File: src/rtl/dma_pkg.sv
// Shared definitions for the word-copy DMA engine: register offsets, control/status
// bit positions and the engine state encoding.
package dma_pkg;

  localparam logic [4:0] DMA_SRC  = 5'h00;
  localparam logic [4:0] DMA_DST  = 5'h04;
  localparam logic [4:0] DMA_LEN  = 5'h08;
  localparam logic [4:0] DMA_CTRL = 5'h0C;
  localparam logic [4:0] DMA_STAT = 5'h10;
  localparam logic [4:0] DMA_CLR  = 5'h14;

  localparam int unsigned CTRL_START  = 0;
  localparam int unsigned CTRL_IRQ_EN = 1;
  localparam int unsigned STAT_BUSY   = 0;
  localparam int unsigned STAT_DONE   = 1;

  typedef enum logic [2:0] {
    StIdle,
    StRdReq,
    StRdWait,
    StWrReq,
    StDone
  } dma_state_t;

endpackage

File: src/rtl/dma_regfile.sv
// MMIO register window of the DMA engine: decode, storage, done/irq bookkeeping and
// registered readback.
module dma_regfile
  import dma_pkg::*;
#(
  parameter int unsigned ADDR_W = 32,
  parameter int unsigned DATA_W = 32,
  parameter int unsigned LEN_W  = 16
) (
  input  logic              clk,
  input  logic              rst,
  input  logic              s_valid,
  input  logic              s_we,
  input  logic [4:0]        s_addr,
  input  logic [DATA_W-1:0] s_wdata,
  output logic [DATA_W-1:0] s_rdata,
  output logic              s_rvalid,
  input  logic              idle,
  input  logic              busy,
  input  logic              done_set,
  output logic [ADDR_W-1:0] src,
  output logic [ADDR_W-1:0] dst,
  output logic [LEN_W-1:0]  len,
  output logic              start,
  output logic              irq
);

  logic [ADDR_W-1:0] src_q, dst_q;
  logic [LEN_W-1:0]  len_q;
  logic              irq_en_q;
  logic              done_q, done_d;
  logic              wr, rd;
  logic              wr_src, wr_dst, wr_len, wr_ctrl, wr_clr;
  logic [DATA_W-1:0] rdata_d;

  assign wr      = s_valid & s_we;
  assign rd      = s_valid & ~s_we;
  assign wr_src  = wr && (s_addr == DMA_SRC);
  assign wr_dst  = wr && (s_addr == DMA_DST);
  assign wr_len  = wr && (s_addr == DMA_LEN);
  assign wr_ctrl = wr && (s_addr == DMA_CTRL);
  assign wr_clr  = wr && (s_addr == DMA_CLR);

  // A start is only honoured from idle; while a copy runs the bit is dropped.
  assign start = wr_ctrl & s_wdata[CTRL_START] & idle;

  assign src = src_q;
  assign dst = dst_q;
  assign len = len_q;
  assign irq = done_q & irq_en_q;

  // Later assignments take priority: a CLR in the completion cycle leaves done at 0.
  always_comb begin
    done_d = done_q;
    if (start)    done_d = 1'b0;
    if (done_set) done_d = 1'b1;
    if (wr_clr)   done_d = 1'b0;
  end

  always_comb begin
    rdata_d = '0;
    case (s_addr)
      DMA_SRC:  rdata_d = DATA_W'(src_q);
      DMA_DST:  rdata_d = DATA_W'(dst_q);
      DMA_LEN:  rdata_d = DATA_W'(len_q);
      DMA_CTRL: rdata_d = {{(DATA_W-2){1'b0}}, irq_en_q, 1'b0};
      DMA_STAT: rdata_d = {{(DATA_W-2){1'b0}}, done_q, busy};
      default:  rdata_d = '0;
    endcase
  end

  always_ff @(posedge clk) begin
    if (rst) begin
      src_q    <= '0;
      dst_q    <= '0;
      len_q    <= '0;
      irq_en_q <= 1'b0;
      done_q   <= 1'b0;
      s_rvalid <= 1'b0;
      s_rdata  <= '0;
    end else begin
      if (wr_src && !busy) src_q <= {s_wdata[ADDR_W-1:2], 2'b00};
      if (wr_dst && !busy) dst_q <= {s_wdata[ADDR_W-1:2], 2'b00};
      if (wr_len && !busy) len_q <= s_wdata[LEN_W-1:0];
      if (wr_ctrl)         irq_en_q <= s_wdata[CTRL_IRQ_EN];
      done_q   <= done_d;
      s_rvalid <= rd;
      if (rd) s_rdata <= rdata_d;
    end
  end

endmodule

File: src/rtl/dma_copy_engine.sv
// Memory-to-memory word-copy DMA master: MMIO-programmed, one outstanding read at a time,
// level interrupt on completion.
module dma_copy_engine
  import dma_pkg::*;
#(
  parameter int unsigned ADDR_W = 32,
  parameter int unsigned DATA_W = 32,
  parameter int unsigned LEN_W  = 16
) (
  input  logic              clk,
  input  logic              rst,
  input  logic              s_valid,
  input  logic              s_we,
  input  logic [4:0]        s_addr,
  input  logic [DATA_W-1:0] s_wdata,
  output logic [DATA_W-1:0] s_rdata,
  output logic              s_rvalid,
  output logic              m_req,
  output logic              m_we,
  output logic [ADDR_W-1:0] m_addr,
  output logic [DATA_W-1:0] m_wdata,
  input  logic              m_gnt,
  input  logic              m_rvalid,
  input  logic [DATA_W-1:0] m_rdata,
  output logic              irq
);

  localparam int unsigned WordBytes = DATA_W / 8;

  dma_state_t        state_q;
  logic              busy_q;
  logic [ADDR_W-1:0] cur_src_q, cur_dst_q;
  logic [LEN_W-1:0]  rem_q;
  logic [ADDR_W-1:0] src, dst;
  logic [LEN_W-1:0]  len;
  logic              start;
  logic [ADDR_W-1:0] next_src;

  assign next_src = cur_src_q + ADDR_W'(WordBytes);

  dma_regfile #(
    .ADDR_W (ADDR_W),
    .DATA_W (DATA_W),
    .LEN_W  (LEN_W)
  ) u_regfile (
    .clk      (clk),
    .rst      (rst),
    .s_valid  (s_valid),
    .s_we     (s_we),
    .s_addr   (s_addr),
    .s_wdata  (s_wdata),
    .s_rdata  (s_rdata),
    .s_rvalid (s_rvalid),
    .idle     (state_q == StIdle),
    .busy     (busy_q),
    .done_set (state_q == StDone),
    .src      (src),
    .dst      (dst),
    .len      (len),
    .start    (start),
    .irq      (irq)
  );

  // m_wdata doubles as the read-data buffer between the read and write beats.
  always_ff @(posedge clk) begin
    if (rst) begin
      state_q   <= StIdle;
      busy_q    <= 1'b0;
      cur_src_q <= '0;
      cur_dst_q <= '0;
      rem_q     <= '0;
      m_req     <= 1'b0;
      m_we      <= 1'b0;
      m_addr    <= '0;
      m_wdata   <= '0;
    end else begin
      case (state_q)
        StIdle: begin
          if (start) begin
            cur_src_q <= src;
            cur_dst_q <= dst;
            rem_q     <= {len[LEN_W-1:2], 2'b00};
            if (len[LEN_W-1:2] == '0) begin
              state_q <= StDone;
            end else begin
              busy_q  <= 1'b1;
              m_req   <= 1'b1;
              m_we    <= 1'b0;
              m_addr  <= src;
              state_q <= StRdReq;
            end
          end
        end
        StRdReq: begin
          if (m_gnt) begin
            m_req   <= 1'b0;
            state_q <= StRdWait;
          end
        end
        StRdWait: begin
          if (m_rvalid) begin
            m_wdata <= m_rdata;
            m_req   <= 1'b1;
            m_we    <= 1'b1;
            m_addr  <= cur_dst_q;
            state_q <= StWrReq;
          end
        end
        StWrReq: begin
          if (m_gnt) begin
            cur_src_q <= next_src;
            cur_dst_q <= cur_dst_q + ADDR_W'(WordBytes);
            rem_q     <= rem_q - LEN_W'(WordBytes);
            if (rem_q == LEN_W'(WordBytes)) begin
              m_req   <= 1'b0;
              state_q <= StDone;
            end else begin
              m_we    <= 1'b0;
              m_addr  <= next_src;
              state_q <= StRdReq;
            end
          end
        end
        StDone: begin
          busy_q  <= 1'b0;
          state_q <= StIdle;
        end
        default: begin
          state_q <= StIdle;
          busy_q  <= 1'b0;
          m_req   <= 1'b0;
        end
      endcase
    end
  end

endmodule

File: config.mk
export PLATFORM = ihp-sg13g2
export DESIGN_NAME = dma_copy_engine
export DESIGN_NICKNAME = d
export VERILOG_FILES = /design/src/rtl/dma_pkg.sv /design/src/rtl/dma_regfile.sv /design/src/rtl/dma_copy_engine.sv
export SDC_FILE = /design/constraint.sdc
export NUM_CORES = 1
export LEC_CHECK = 0
export ABC_AREA = 1
export BUFFER_PORTS_ARGS = -buffer_cell sg13g2_buf_4
export CAP_MARGIN = 25
export CORE_UTILIZATION = 55
export DETAILED_ROUTE_END_ITERATION = 12
export PLACE_DENSITY = 0.91
export SLEW_MARGIN = 20
export SYNTH_ARGS = -nofsm -noshare
export SYNTH_HDL_FRONTEND = slang
export SYNTH_SLANG_ARGS = --single-unit
File: constraint.sdc
create_clock -name clk -period 2.9 [get_ports clk]
set_input_delay 0.58 -clock clk [delete_from_list [all_inputs] [get_ports clk]]
set_output_delay 0.58 -clock clk [all_outputs]
set_load 0.03 [all_outputs]
File: ihp-sg13g2_excerpts/config.mk
# Some lines of ihp-sg13g2/config.mk
# The design's config.mk overrides what is set with ?=.
export DONT_USE_CELLS += \
sg13g2_lgcp_1 \
sg13g2_sighold \
sg13g2_slgcp_1 \
sg13g2_dfrbp_2
export IO_PLACER_V ?= Metal2
export IO_PLACER_H ?= Metal3
export CORE_MARGIN ?= 17.5
export PLACE_DENSITY ?= 0.65
export MIN_ROUTING_LAYER    ?= Metal2
export MAX_ROUTING_LAYER    ?= Metal5
File: ihp-sg13g2_excerpts/tech.lef
# Some lines of ihp-sg13g2/lef/sg13g2_tech.lef
LAYER Metal1
  TYPE ROUTING ;
  DIRECTION HORIZONTAL ;
  PITCH 0.42 ;
  WIDTH 0.16 ;
END Metal1
LAYER Metal2
  TYPE ROUTING ;
  DIRECTION VERTICAL ;
  PITCH 0.48 ;
  WIDTH 0.20 ;
END Metal2
LAYER Metal3
  TYPE ROUTING ;
  DIRECTION HORIZONTAL ;
  PITCH 0.42 ;
  WIDTH 0.20 ;
END Metal3
LAYER Metal4
  TYPE ROUTING ;
  DIRECTION VERTICAL ;
  PITCH 0.48 ;
  WIDTH 0.20 ;
END Metal4
LAYER Metal5
  TYPE ROUTING ;
  DIRECTION HORIZONTAL ;
  PITCH 0.42 ;
  WIDTH 0.20 ;
END Metal5
# Some lines of ihp-sg13g2/lef/sg13g2_stdcell.lef
SITE CoreSite
  CLASS CORE ;
  SIZE 0.48 BY 3.78 ;
END CoreSite
File: ihp-sg13g2_excerpts/setRC.tcl
# Some lines of ihp-sg13g2/setRC.tcl
# kohm/um and pF/um, for estimates until the routed wires are extracted.
set_layer_rc -layer Metal2 -resistance 2.53519E-03 -capacitance 1.69121E-04
set_layer_rc -layer Metal3 -resistance 1.54329E-03 -capacitance 1.82832E-04
set_layer_rc -layer Metal4 -resistance 6.31424E-04 -capacitance 1.66454E-04
set_layer_rc -layer Metal5 -resistance 6.84051E-04 -capacitance 8.57431E-05
set_wire_rc -signal -resistance 2.07259E-03 -capacitance 1.73072E-04
set_wire_rc -clock -resistance 2.48603E-03 -capacitance 1.44812E-04
File: ihp-sg13g2_excerpts/cells.lib
/* Excerpt of the cell library that the flow read, with its values unchanged. Cells: for some kinds
   of gate, the type with the most total area after synthesis of run 1. Some cells of the worst
   setup path after synthesis of run 1 are included. Some of that path's arcs have their delay
   table, in full. The other tables are samples, cut to their first index points. Other cells,
   attributes and tables are omitted. */
/* ihp-sg13g2/lib/sg13g2_stdcell_typ_1p20V_25C.lib */
library (sg13g2_stdcell_typ_1p20V_25C) {
  delay_model : table_lookup;
  capacitive_load_unit (1,pf);
  leakage_power_unit : "1pW";
  time_unit : "1ns";
  voltage_unit : "1V";
  nom_temperature : 25;
  nom_voltage : 1.2;
  operating_conditions (sg13g2_stdcell_typ_1p20V_25C) {
    process : 1;
    temperature : 25;
    voltage : 1.2;
  }
  power_lut_template (POWER_7x7ds1) {
    variable_1 : input_transition_time;
    variable_2 : total_output_net_capacitance;
  }
  lu_table_template (TIMING_DELAY_7x7ds1) {
    variable_1 : input_net_transition;
    variable_2 : total_output_net_capacitance;
  }
  power_lut_template (passive_POWER_7x1ds1) {
    variable_1 : input_transition_time;
  }
  cell (sg13g2_a21oi_1) {
    area : 9.072;
    cell_leakage_power : 114.477;
    pin (Y) {
      direction : "output";
      function : "!((A1*A2)+B1)";
      max_capacitance : 0.3;
      internal_power () {
        related_pin : "B1";
        rise_power (POWER_7x7ds1) {
          index_1 ("0.0186, 0.0966");
          index_2 ("0.001, 0.0234, 0.039");
          values ( \
            "0.00220478, 0.00264468, 0.0026041", \
            "0.00214634, 0.00240001, 0.00244723" \
          );
        }
      }
    }
    pin (A1) {
      direction : "input";
      capacitance : 0.00301392;
    }
    pin (A2) {
      direction : "input";
      capacitance : 0.00304949;
    }
    pin (B1) {
      direction : "input";
      capacitance : 0.00287829;
    }
  }
  cell (sg13g2_dfrbpq_1) {
    area : 48.9888;
    cell_leakage_power : 510.516;
    pin (Q) {
      direction : "output";
      function : "IQ";
      max_capacitance : 0.3;
      timing () {
        related_pin : "CLK";
        timing_sense : non_unate;
        timing_type : rising_edge;
        cell_rise (TIMING_DELAY_7x7ds1) {
          index_1 ("0.0186, 0.0966, 0.174, 0.3294, 0.6408, 1.263, 2.5074");
          index_2 ("0.001, 0.0234, 0.039, 0.0648, 0.108, 0.18, 0.3");
          values ( \
            "0.156312, 0.221556, 0.264872, 0.336742, 0.456284, 0.655461, 0.98727", \
            "0.193883, 0.259702, 0.303134, 0.374646, 0.494267, 0.693571, 1.02603", \
            "0.219552, 0.28525, 0.328671, 0.400172, 0.519756, 0.718981, 1.05283", \
            "0.258003, 0.323679, 0.367198, 0.438686, 0.558207, 0.75734, 1.0894", \
            "0.313349, 0.378983, 0.422406, 0.494019, 0.613563, 0.812697, 1.14462", \
            "0.389671, 0.455303, 0.498808, 0.570266, 0.689911, 0.889149, 1.22102", \
            "0.492522, 0.55849, 0.601935, 0.673454, 0.793027, 0.992345, 1.32417" \
          );
        }
      }
    }
    pin (CLK) {
      direction : "input";
      capacitance : 0.00276968;
      internal_power () {
        rise_power (passive_POWER_7x1ds1) {
          index_1 ("0.0186, 0.0966");
          values ( \
            "0.0110468, 0.0106605" \
          );
        }
      }
    }
    pin (D) {
      direction : "input";
      capacitance : 0.00141962;
    }
    pin (RESET_B) {
      direction : "input";
      capacitance : 0.00508666;
    }
    ff (IQ,IQN) {
      clear : "RESET_B'";
      clocked_on : "CLK";
      next_state : "D";
    }
  }
  cell (sg13g2_nor2b_2) {
    area : 12.7008;
    pin (Y) {
      direction : "output";
      function : "!(A+!B_N)";
      max_capacitance : 0.6;
      timing () {
        related_pin : "A";
        timing_sense : negative_unate;
        timing_type : combinational;
        cell_rise (TIMING_DELAY_7x7ds1) {
          index_1 ("0.0186, 0.0966, 0.174, 0.3294, 0.6408, 1.263, 2.5074");
          index_2 ("0.001, 0.0468, 0.078, 0.1296, 0.216, 0.36, 0.6");
          values ( \
            "0.0307219, 0.166918, 0.257092, 0.405377, 0.653767, 1.06762, 1.75655", \
            "0.0513053, 0.202243, 0.292557, 0.441398, 0.690123, 1.10406, 1.79484", \
            "0.0617032, 0.235822, 0.327424, 0.476224, 0.724669, 1.13937, 1.82792", \
            "0.0761514, 0.293664, 0.394833, 0.548381, 0.797729, 1.21153, 1.90119", \
            "0.0947806, 0.380969, 0.505954, 0.681406, 0.944173, 1.36145, 2.05083", \
            "0.118572, 0.500238, 0.662401, 0.883606, 1.19224, 1.64553, 2.34493", \
            "0.148311, 0.654464, 0.874507, 1.16672, 1.56439, 2.11179, 2.89584" \
          );
        }
      }
    }
    pin (A) {
      direction : "input";
      capacitance : 0.00567165;
    }
    pin (B_N) {
      direction : "input";
      capacitance : 0.00268047;
    }
  }
  cell (sg13g2_o21ai_1) {
    area : 9.072;
    cell_leakage_power : 126.64;
    pin (Y) {
      direction : "output";
      function : "!((A1+A2)*B1)";
      max_capacitance : 0.3;
    }
    pin (A1) {
      direction : "input";
      capacitance : 0.00337155;
    }
    pin (A2) {
      direction : "input";
      capacitance : 0.0033406;
    }
    pin (B1) {
      direction : "input";
      capacitance : 0.00320963;
    }
  }
}
---- The excerpt's cells in the synthesized netlist of run 1 ----
cells by type
  cell                           number  area of all instances (um^2)
  dfrbpq_1                       254     12,443.2
  a21oi_1                        309     2,803.2
  o21ai_1                        229     2,077.5
  nor2b_2                        2       25.4
  types not in the excerpt (23)  682     5,558.0
  total                          1,476   22,907.3

---- Worst setup path after synthesis of run 1, arc by arc ----
No wires, ideal clock.
start of the path
  path type ............................... register -> register
  launch clock arrival .................... 0.0000 ns
arcs
  cell      pins      edges         input slew (ns)  output load (pF)  arc delay (ns)  arrival at the output (ns)
  dfrbpq_1  CLK to Q  rise to rise  0.0000           0.0153            0.1890          0.1890
  nand3_1   A to Y    rise to fall  0.0722           0.0083            0.1086          0.2976
  nor2b_2   A to Y    fall to rise  0.0991           0.0116            0.0869          0.3845
  nand2_2   A to Y    rise to fall  0.0784           0.0083            0.0624          0.4470
  nor2b_2   A to Y    fall to rise  0.0475           0.0120            0.0722          0.5192
  nand3_1   A to Y    rise to fall  0.0712           0.0110            0.1257          0.6448
  nor2_2    B to Y    fall to rise  0.1194           0.0086            0.0842          0.7290
  nand2_2   A to Y    rise to fall  0.0700           0.0114            0.0675          0.7965
  nor2_2    B to Y    fall to rise  0.0543           0.0088            0.0662          0.8628
  nand3_1   A to Y    rise to fall  0.0597           0.0114            0.1234          0.9862
  nor2_2    B to Y    fall to rise  0.1208           0.0086            0.0845          1.0707
  nand2_2   A to Y    rise to fall  0.0702           0.0114            0.0676          1.1383
  nor2_2    B to Y    fall to rise  0.0543           0.0088            0.0662          1.2045
  nand3_1   A to Y    rise to fall  0.0597           0.0142            0.1412          1.3457
  nor3_2    C to Y    fall to rise  0.1421           0.0117            0.1298          1.4755
  nand4_1   A to Y    rise to fall  0.1246           0.0142            0.2025          1.6781
  nor3_2    C to Y    fall to rise  0.1968           0.0148            0.1577          1.8358
  nand3_1   A to Y    rise to fall  0.1500           0.0058            0.1152          1.9509
  nand2b_1  B to Y    fall to rise  0.0928           0.0029            0.0580          2.0089
  nand3_1   A to Y    rise to fall  0.0416           0.0061            0.0832          2.0920
  a21oi_1   A1 to Y   fall to rise  0.0776           0.0014            0.0689          2.1609
at the end point
  arrival time ............................ 2.1609 ns
  required time ........................... 2.7763 ns
  slack ................................... 0.6154 ns

==> results.ini, run 1 <==
[global_routing]
antenna_found_initial=0
grt_overflow=0
grt_max_degree=9
grt_pass1_vias=11900
grt_pass1_wl_mm=81.7
grtUsageTotal=0.120

[floorplan]
core_um2=40800
die_w_um=239
rows=53
ios=175
die_area_um2=57200
tap_cells=0
die_h_um=239
start_util=0.562

[layout]
antenna_cells_inserted=0
drive_gt1_frac=0.124
synthToLayoutAreaGrowth_pct=28.9
nets=2096

[placed_design]
place_ws_ns=0.0714
detailed_place_hpwl_mm=41.9
place.gp.congestion=0.522
port_buffers=174

[timing]
rsz0062_at_grt=yes
clock_skew_ns=0.00763
slew_headroom=0.840
drv_slew=0
post-route-period-util=0.981
drv_fanout=0
setup_slack_ns=0.0543
finalSetupViolCount=0
holdWs_ns=0.285
fmax_mhz=351
tightest_slew_ns=0.401
hold_violations=0
min_period_ns=2.85

[yosys]
yosys.area.top_type_share=0.543
synthTopCellsByArea=dfrbpq_1 (54%), a21oi_1 (12%), o21ai_1 (9.1%)
yosysWarnings=1
yosysMostFrequentCell=a21oi_1
synthTopCellsByCount=a21oi_1 (309), dfrbpq_1 (254), o21ai_1 (229)
syn_area_per_cell_um2=15.5
yosysSeqAreaShare=0.543
syn_area_um2=22900
synth_ff_type=dfrbpq_1
netlist_instances=1476
synth_cell_types=27
synth-seq-cells=254
synth_top_area_cell=dfrbpq_1

[routing]
via_per_inst=6.27
firstDrtPassIters=5
drt-initial-drc-count=1082
post_drt_wl_per_cell_um=26.6
wirelength_mm=53.7
ant_nets=0
route.vias.total=12700
drc=0

[worst_setup_path]
end_kind=flop
rr_startpoint=cur_src_q[2]
rr_worst_depth=20
required_ns=3.06
crit_arrival_ns=3.01
rrSetupSlack_ns=0.05
worstPathMaxFanout=5
r2r-end=cur_src_q[31]
critical_path.startpoint_type=flop
worstSetupPathType=flop to flop

[pwr]
vdd_drop_max_mv=4.66
powerDensity_nw_per_um2=269
total_power_uw=7930
power.leakage_uw=0.909

[status]
status=complete, no violations

[cts]
cts_buffers=41
clock_tree.buffer_depth=3
path_clk_slew_ns=0.03
cts_max_level=3
cts_tree=built
root_buffer=buf_8
clkSinkCount=254
hold_buffers=0
clock_latency_ns=0.29

[min_path]
hp-class=flop to flop
worstHoldPathCells=2
hold_end=m_wdata[25]
worstHoldStart=m_wdata[25]

[flow_run]
drv_cap=0

[registers in the layout, summed over array words and instances (netlist names), 3 cells and up]
signal	flops
m_wdata	32
u_regfile.len	16
rem_q	14
u_regfile.s_rdata	32
state_q	3
u_regfile.src	30
cur_src_q	30
m_addr	31
u_regfile.dst	30
cur_dst_q	30
[stage by stage]
stage / utilization / setup TNS (ns) / cell area (um2) / std cells
after floorplan: - / 0 / 24700 / 1729
after global placement: 0.677 / 0 / 27600 / 1945
final: 0.724 / 0 / 29500 / 2020
after CTS: 0.718 / 0 / 29300 / 1987
after global routing: 0.724 / -1.70 / 29500 / 2020
after detailed placement: 0.677 / 0 / 27600 / 1945
[layer usage]
metal   global-route usage  wire, um  vias to the layer above
Metal1                   -         -                     6156
Metal2               0.338     29200                     5826
Metal3               0.157     19900                      673
Metal4             0.00765      4590                        8
Metal5                   0        24                        -
[kinds of logic after synthesis]
kind of cell              share of synthesized area
other                                      0.000317
AOI/OAI and AO/OA                             0.268
buffers and inverters                        0.0840
xor gates and xnor gates                    0.00760
DFF                                           0.543
and+or+nand+nor                              0.0973
[timing repair]
action,in CTS,in global routing
endpoints found under the hold margin,0,0
resized for setup,0,6
setup endpoints to repair,0,18
setup buffers,0,33
[layout make-up]
cell class | instances | area (um2)
Clock buffer | 41 | 1660
Timing Repair Buffer | 367 | 3950
Multi-Input combinational cell | 908 | 8550
Inverter | 195 | 1060
Tie cell | 254 | 1840
Fill cell | 1767 | 11200
Clock inverter | 1 | 7.26
Sequential cell | 254 | 12400
[critical path: stages (launching register included)]
cell      delay (ns)
dfrbpq_2        0.19
nand3_1         0.12
nor2b_2         0.10
nand2_2         0.07
nor2b_2         0.09
nand3_1         0.17
nor2_2          0.11
nand2_2         0.08
nor2_2          0.08
nand3_1         0.13
nor2_2          0.10
nand2_2         0.08
nor2_2          0.10
nand3_1         0.21
nor3_2          0.17
nand4_1         0.26
nor3_2          0.22
nand3_1         0.14
nand2b_1        0.07
nand3_1         0.11
a21oi_1         0.10
[power by group]
part           total [uW]  switching [uW]  internal (uW)
Combinational         290             184            106
Clock                2830            1000           1830
Sequential           4810            17.7           4790
[worst max-delay path by stage]
stage,slack [ns],end,cells after the start,from
floorplan,0.62,cur_src_q[31],20,cur_src_q[2]
global placement,0.36,m_addr[31],20,cur_src_q[2]
detailed placement,0.07,cur_dst_q[30],15,cur_dst_q[3]
CTS,0.05,cur_dst_q[28],14,cur_dst_q[3]
global route,-0.21,cur_src_q[31],20,cur_src_q[2]
finish,0.05,cur_src_q[31],20,cur_src_q[2]
[placed cells by master, fill, tap and decap left out, types with 5 or more instances in the layout]
cell type,instances
buf_2,11
nor3_1,23
buf_16,32
inv_1,195
buf_1,181
buf_8,9
nor2b_1,6
nand3_1,31
nand2_1,105
nor3_2,7
o21ai_1,229
nor2_1,45
nand2b_1,8
buf_4,175
tiehi,254
nand4_1,17
nand2_2,5
a22oi_1,35
xnor2_1,9
a221oi_1,58
a21oi_1,308
dfrbpq_1,251
Note: power is estimated with default switching activity, not from simulation.
==> run 2, diff against run 1 <==
- PLACE_DENSITY: 0.91 -> 0.79
- TNS_END_PERCENT: not set -> 50
==> results.ini, run 2 (synthesis gave the netlist of run 1 again) <==
[timing]
fmax_mhz=352  ; was 351 MHz
setup_tns_ns=0  ; unchanged
rsz0062_at_grt=yes  ; unchanged
min_period_ns=2.84  ; was 2.85 ns
drv_slew=0  ; unchanged
post-route-period-util=0.980  ; was 0.981
drv_fanout=0  ; unchanged
clock_skew_ns=0.00743  ; was 0.00763 ns
slew_headroom=0.835  ; was 0.840
tightest_slew_ns=0.414  ; was 0.401 ns
setup_slack_ns=0.0589  ; was 0.0543 ns
hold_violations=0  ; unchanged
finalSetupViolCount=0  ; unchanged

[global_routing]
grt_overflow=0  ; unchanged
grt_max_degree=9  ; unchanged
grt_pass1_wl_mm=81.0  ; was 81.7 mm
grt_pass1_vias=11700  ; was 11900
grtUsageTotal=0.120  ; about the same
antenna_found_initial=0  ; unchanged

[cts]
cts_tree=built  ; unchanged
root_buffer=buf_8  ; unchanged
path_clk_slew_ns=0.03  ; about the same
cts_max_level=3  ; unchanged
clkSinkCount=254  ; unchanged
cts_buffers=41  ; unchanged
clock_tree.buffer_depth=3  ; unchanged
clock_latency_ns=0.30  ; was 0.29 ns

[routing]
drt-initial-drc-count=855  ; was 1082
post_drt_wl_per_cell_um=26.4  ; was 26.6 um
via_per_inst=6.08  ; was 6.27
ant_nets=0  ; unchanged
route.vias.total=12300  ; was 12700
wirelength_mm=53.2  ; was 53.7 mm
drc=0  ; unchanged
firstDrtPassIters=5  ; unchanged

[layout]
instances_no_fill=2015  ; was 2020
synthToLayoutAreaGrowth_pct=28.7  ; was 28.9%
nets=2091  ; was 2096
final_cell_mix=a21oi_1 (309), tiehi (254), dfrbpq_1 (252)  ; was a21oi_1 (308), tiehi (254), dfrbpq_1 (251)
final_common_cell=a21oi_1  ; unchanged
antenna_cells_inserted=0  ; unchanged
fin_util=0.723  ; was 0.724
drive_gt1_frac=0.120  ; was 0.124
largestRegisters=m_wdata: 32 flops, u_regfile.s_rdata: 32 flops, m_addr: 31 flops  ; unchanged

[pwr]
p_clk_frac=0.359  ; was 0.357
vdd_drop_max_mv=8.49  ; was 4.66 mV
seqPwrFrac=0.604  ; was 0.606
total_power_uw=7960  ; was 7930 uW
power.internal_uw=6730  ; about the same
switching_share=0.154  ; was 0.152
power.leakage_uw=0.880  ; was 0.909 uW
power.switching_uw=1230  ; was 1210 uW
powerDensity_nw_per_um2=270  ; was 269 nW/um2
comb_power_share=0.036  ; was 0.037

[status]
status=complete, no violations  ; unchanged

[floorplan]
start_util=0.562  ; unchanged
ios=175  ; unchanged
rows=53  ; unchanged
core_um2=40800  ; unchanged
die_w_um=239  ; unchanged
die_h_um=239  ; unchanged
die_area_um2=57200  ; unchanged
tap_cells=0  ; unchanged

[min_path]
hp-class=flop to flop  ; unchanged

[worst_setup_path]
crit_arrival_ns=3.00  ; was 3.01 ns
end_kind=flop  ; unchanged
required_ns=3.06  ; about the same
worstPathMaxFanout=5  ; unchanged
critical_path.startpoint_type=flop  ; unchanged
rrSetupSlack_ns=0.06  ; was 0.05 ns
worstSetupPathType=flop to flop  ; unchanged

[flow_run]
drv_cap=0  ; unchanged

[placed_design]
port_buffers=174  ; unchanged
dp.cells=1948  ; was 1945
place.gp.congestion=0.566  ; was 0.522
place_ws_ns=0.138  ; was 0.0714 ns
detailed_place_hpwl_mm=42.1  ; was 41.9 mm

## run 2: changes by cell type in the layout (fill, tap and decap cells not counted), sizes merged
| cell | previous run | this run |
|---|---|---|
| buf | 408 | 403 |
## run 2: worst max-delay path: stages (launching register included)
cell and delay, ns:
dfrbpq_2 0.20, nand3_1 0.12, nor2b_2 0.09, nand2_2 0.07, nor2b_2 0.08, nand3_1 0.16
nor2_2 0.10, nand2_2 0.08, nor2_2 0.08, nand3_1 0.17, nor2_2 0.12, nand2_2 0.08
nor2_2 0.09, nand3_1 0.18, nor3_2 0.18, nand4_1 0.25, nor3_2 0.23, buf_1 0.13
nand2_2 0.06, nand2b_1 0.05, nand3_1 0.11, a21oi_1 0.09
## run 2: path summary, 6_finish.rpt
kind                      from            end  cells after the start
setup / recovery  cur_src_q[2]  cur_src_q[30]                     21
hold / removal      m_wdata[7]     m_wdata[7]                      2
setup reg to reg  cur_src_q[2]  cur_src_q[30]                     21
hold reg to reg     m_wdata[7]     m_wdata[7]                      2
## run 2: final cells by class
cell class	count	area, um2
Inverter	195	1060
Fill cell	1920	11300
Clock buffer	41	1660
Timing Repair Buffer	362	3910
Sequential cell	254	12400
Clock inverter	1	7.26
Multi-Input combinational cell	908	8540
Tie cell	254	1840
## run 2: power groups by stage
stage | clock network (uW) | registers, uW | logic [uW]
2_1_floorplan | 0 | 4860 | 118
3_3_place_gp | 0 | 4850 | 275
3_5_place_dp | 0 | 4850 | 279
4_1_cts | 2870 | 4810 | 282
5_1_grt | 2990 | 4810 | 319
6_report | 2860 | 4810 | 290
## run 2: per-layer routing
metal,part of all wire,vias to the layer above,wire length (um),track usage
Metal1,-,6137,-,-
Metal2,0.54,5608,28600,0.325
Metal3,0.40,509,21100,0.170
Metal4,0.065,2,3480,0.00390
Metal5,0.000038,-,2,0
## run 2: timing repair
item | in CTS | in global routing
hold buffers | 0 | 0
setup buffers | 0 | 25
resized for setup | 0 | 4
endpoints found under the setup margin | 0 | 18
## run 2: metrics by stage
stage / hold slack (ns) / instance area [um2]
after floorplan: 0.266 / 24700
after global placement: 0.278 / 27600
after detailed placement: 0.282 / 27600
after CTS: 0.289 / 29300
after global routing: 0.298 / 29500
final: 0.287 / 29500
==> run 3, diff against run 2 <==
- CTS_CLUSTER_DIAMETER: not set -> 30
- HOLD_SLACK_MARGIN: not set -> 0.05
- MAX_ROUTING_LAYER: not set -> Metal4
==> results.ini, run 3 (synthesis gave the netlist of run 1 again) <==
[status]
violations=fanout limit, setup timing
status=finished, violations left  ; was complete, no violations

[cts]
cts_tree=built  ; unchanged
clock_tree.buffer_depth=3  ; unchanged
clkSinkCount=254  ; unchanged
root_buffer=buf_8  ; unchanged
path_clk_slew_ns=0.02  ; was 0.03 ns
clock_latency_ns=0.40  ; was 0.30 ns
cts_max_level=4  ; was 3
hold_buffers=0  ; unchanged
cts_buffers=91  ; was 41

[global_routing]
grt_overflow=0  ; unchanged
grtUsageTotal=0.186  ; was 0.120
grt_max_degree=17  ; was 9
grt_pass1_vias=12500  ; was 11700
antenna_found_initial=0  ; unchanged
grt_pass1_wl_mm=90.0  ; was 81.0 mm

[flow_run]
drv_cap=0  ; unchanged

[min_path]
hp-class=flop to flop  ; unchanged
worstHoldPathCells=2  ; unchanged
worstHoldStart=m_wdata[9]  ; was m_wdata[7]

[layout]
final_cell_mix=a21oi_1 (309), tiehi (254), dfrbpq_1 (252)  ; unchanged
n_fill_cell=1537  ; was 1920
synthToLayoutAreaGrowth_pct=43.7  ; was 28.7%
largestRegisters=m_wdata: 32 flops, u_regfile.s_rdata: 32 flops, m_addr: 31 flops  ; unchanged
fin_util=0.807  ; was 0.723
instances_no_fill=2140  ; was 2015
nets=2158  ; was 2091
final_common_cell=a21oi_1  ; unchanged
drive_gt1_frac=0.155  ; was 0.120
antenna_cells_inserted=0  ; unchanged

[worst_setup_path]
path_common_cell=nand3_1  ; unchanged
cpPeakStageDelay_ns=0.26  ; was 0.25 ns
worstPathMaxFanout=5  ; unchanged
end_kind=flop  ; unchanged
rr_worst_depth=21  ; unchanged
critPathLaunch=cur_src_q[2]  ; unchanged
cpMaxStageDelayCell=nand4_1  ; unchanged
rr_startpoint=cur_src_q[2]  ; unchanged
worstSetupPathType=flop to flop  ; unchanged
required_ns=3.17  ; was 3.06 ns
crit_arrival_ns=3.17  ; was 3.00 ns
crit_chain=nand3_1, nor2b_2, nand2_2, nor2b_2, nand3_1, nor2_2, nand2_2, nor2_2, nand3_1, nor2_2, nand2_2, nor2_2, nand3_1, nor3_2, nand4_1, nor3_2, buf_1, nand2_2, nand2b_1, nand3_1, a21oi_1  ; unchanged
critical_path.startpoint_type=flop  ; unchanged

[floorplan]
die_area_um2=57200  ; unchanged
core_um2=40800  ; unchanged
die_h_um=239  ; unchanged
start_util=0.562  ; unchanged
ios=175  ; unchanged
rows=53  ; unchanged
tap_cells=0  ; unchanged
die_w_um=239  ; unchanged

[pwr]
power.leakage_uw=0.785  ; was 0.880 uW
total_power_uw=12100  ; was 7960 uW
vdd_drop_max_mv=5.83  ; was 8.49 mV
powerDensity_nw_per_um2=368  ; was 270 nW/um2

[timing]
tightest_slew_ns=0.434  ; was 0.414 ns
hold_violations=0  ; unchanged
rsz0062_at_grt=yes  ; unchanged
min_period_ns=2.91  ; was 2.84 ns
clock_skew_ns=0.0107  ; was 0.00743 ns
finalSetupViolCount=1  ; was 0
setup_slack_ns=-0.00805  ; was 0.0589 ns
fmax_mhz=344  ; was 352 MHz
slew_headroom=0.827  ; was 0.835
drv_slew=0  ; unchanged
post-route-period-util=1.00  ; was 0.980
drv_fanout=1  ; was 0

[routing]
metal2_length_mm=31.6  ; was 28.6 mm
wirelength_mm=59.9  ; was 53.2 mm
drt-initial-drc-count=1137  ; was 855
post_drt_wl_per_cell_um=28.0  ; was 26.4 um
drc=0  ; unchanged
route.vias.total=13200  ; was 12300
wl_metal3_mm=22.4  ; was 21.1 mm
dr_wl_metal4_mm=6.00  ; was 3.48 mm
via_per_inst=6.18  ; was 6.08
firstDrtPassIters=5  ; unchanged
ant_nets=0  ; unchanged

[placed_design]
dp.cells=1948  ; unchanged
port_buffers=174  ; unchanged
place_ws_ns=0.138  ; unchanged
detailed_place_hpwl_mm=42.1  ; unchanged
place.gp.congestion=0.715  ; was 0.566

[run 3: changes by cell type in the layout (fill, tap and decap cells not counted), sizes merged]
cell	previous run	this run
buf	403	489
inv	196	235
[run 3: through the flow]
stage                     cell area, um2  setup TNS [ns]  hold slack (ns)
after floorplan                    24700               0            0.266
after global routing               32900           -1.98            0.306
after detailed placement           27600               0            0.282
after global placement             27600               0            0.278
after CTS                          32600               0            0.292
final                              32900        -0.00805            0.290
[run 3: layout make-up]
cell class | count | area (um2) | area share
clock inverter | 40 | 274 | 0.00833
tie | 254 | 1840 | 0.0560
inverter | 195 | 1060 | 0.0323
multi-input combinational | 908 | 8540 | 0.260
clock buffer | 110 | 4710 | 0.143
timing repair buffer | 379 | 4040 | 0.123
sequential | 254 | 12400 | 0.378
[run 3: path summary, 6_finish.rpt]
kind                            slack, ns             to
worst min register to register       0.29     m_wdata[9]
worst max register to register     -0.008  cur_src_q[30]
worst max-delay path               -0.008  cur_src_q[30]
worst min-delay path                 0.29     m_wdata[9]
[run 3: repair_timing]
action                                  in CTS  in global routing
endpoints found under the setup margin       0                 19
resized for setup                            0                  4
setup buffers                                0                 42
[run 3: worst max-delay path, delay by kind of cell, from the launching register on]
kind,cells,cell delay (ns)
and+or+nand+nor,19,2.35
AOI/OAI and AO/OA,1,0.10
DFF,1,0.20
buffers and inverters,1,0.13
[run 3: layer usage]
metal	vias to the layer above	share of wire	track usage
Metal5	-	0	-
Metal4	0	0.10	0.0133
Metal3	814	0.37	0.178
Metal2	6040	0.53	0.370
Metal1	6365	-	-
[run 3: power breakdown]
group	total, uW	switching [uW]	internal [uW]
clock network	7000	1770	5220
registers	4810	17.7	4800
logic	301	195	106
total	12100	1990	10100
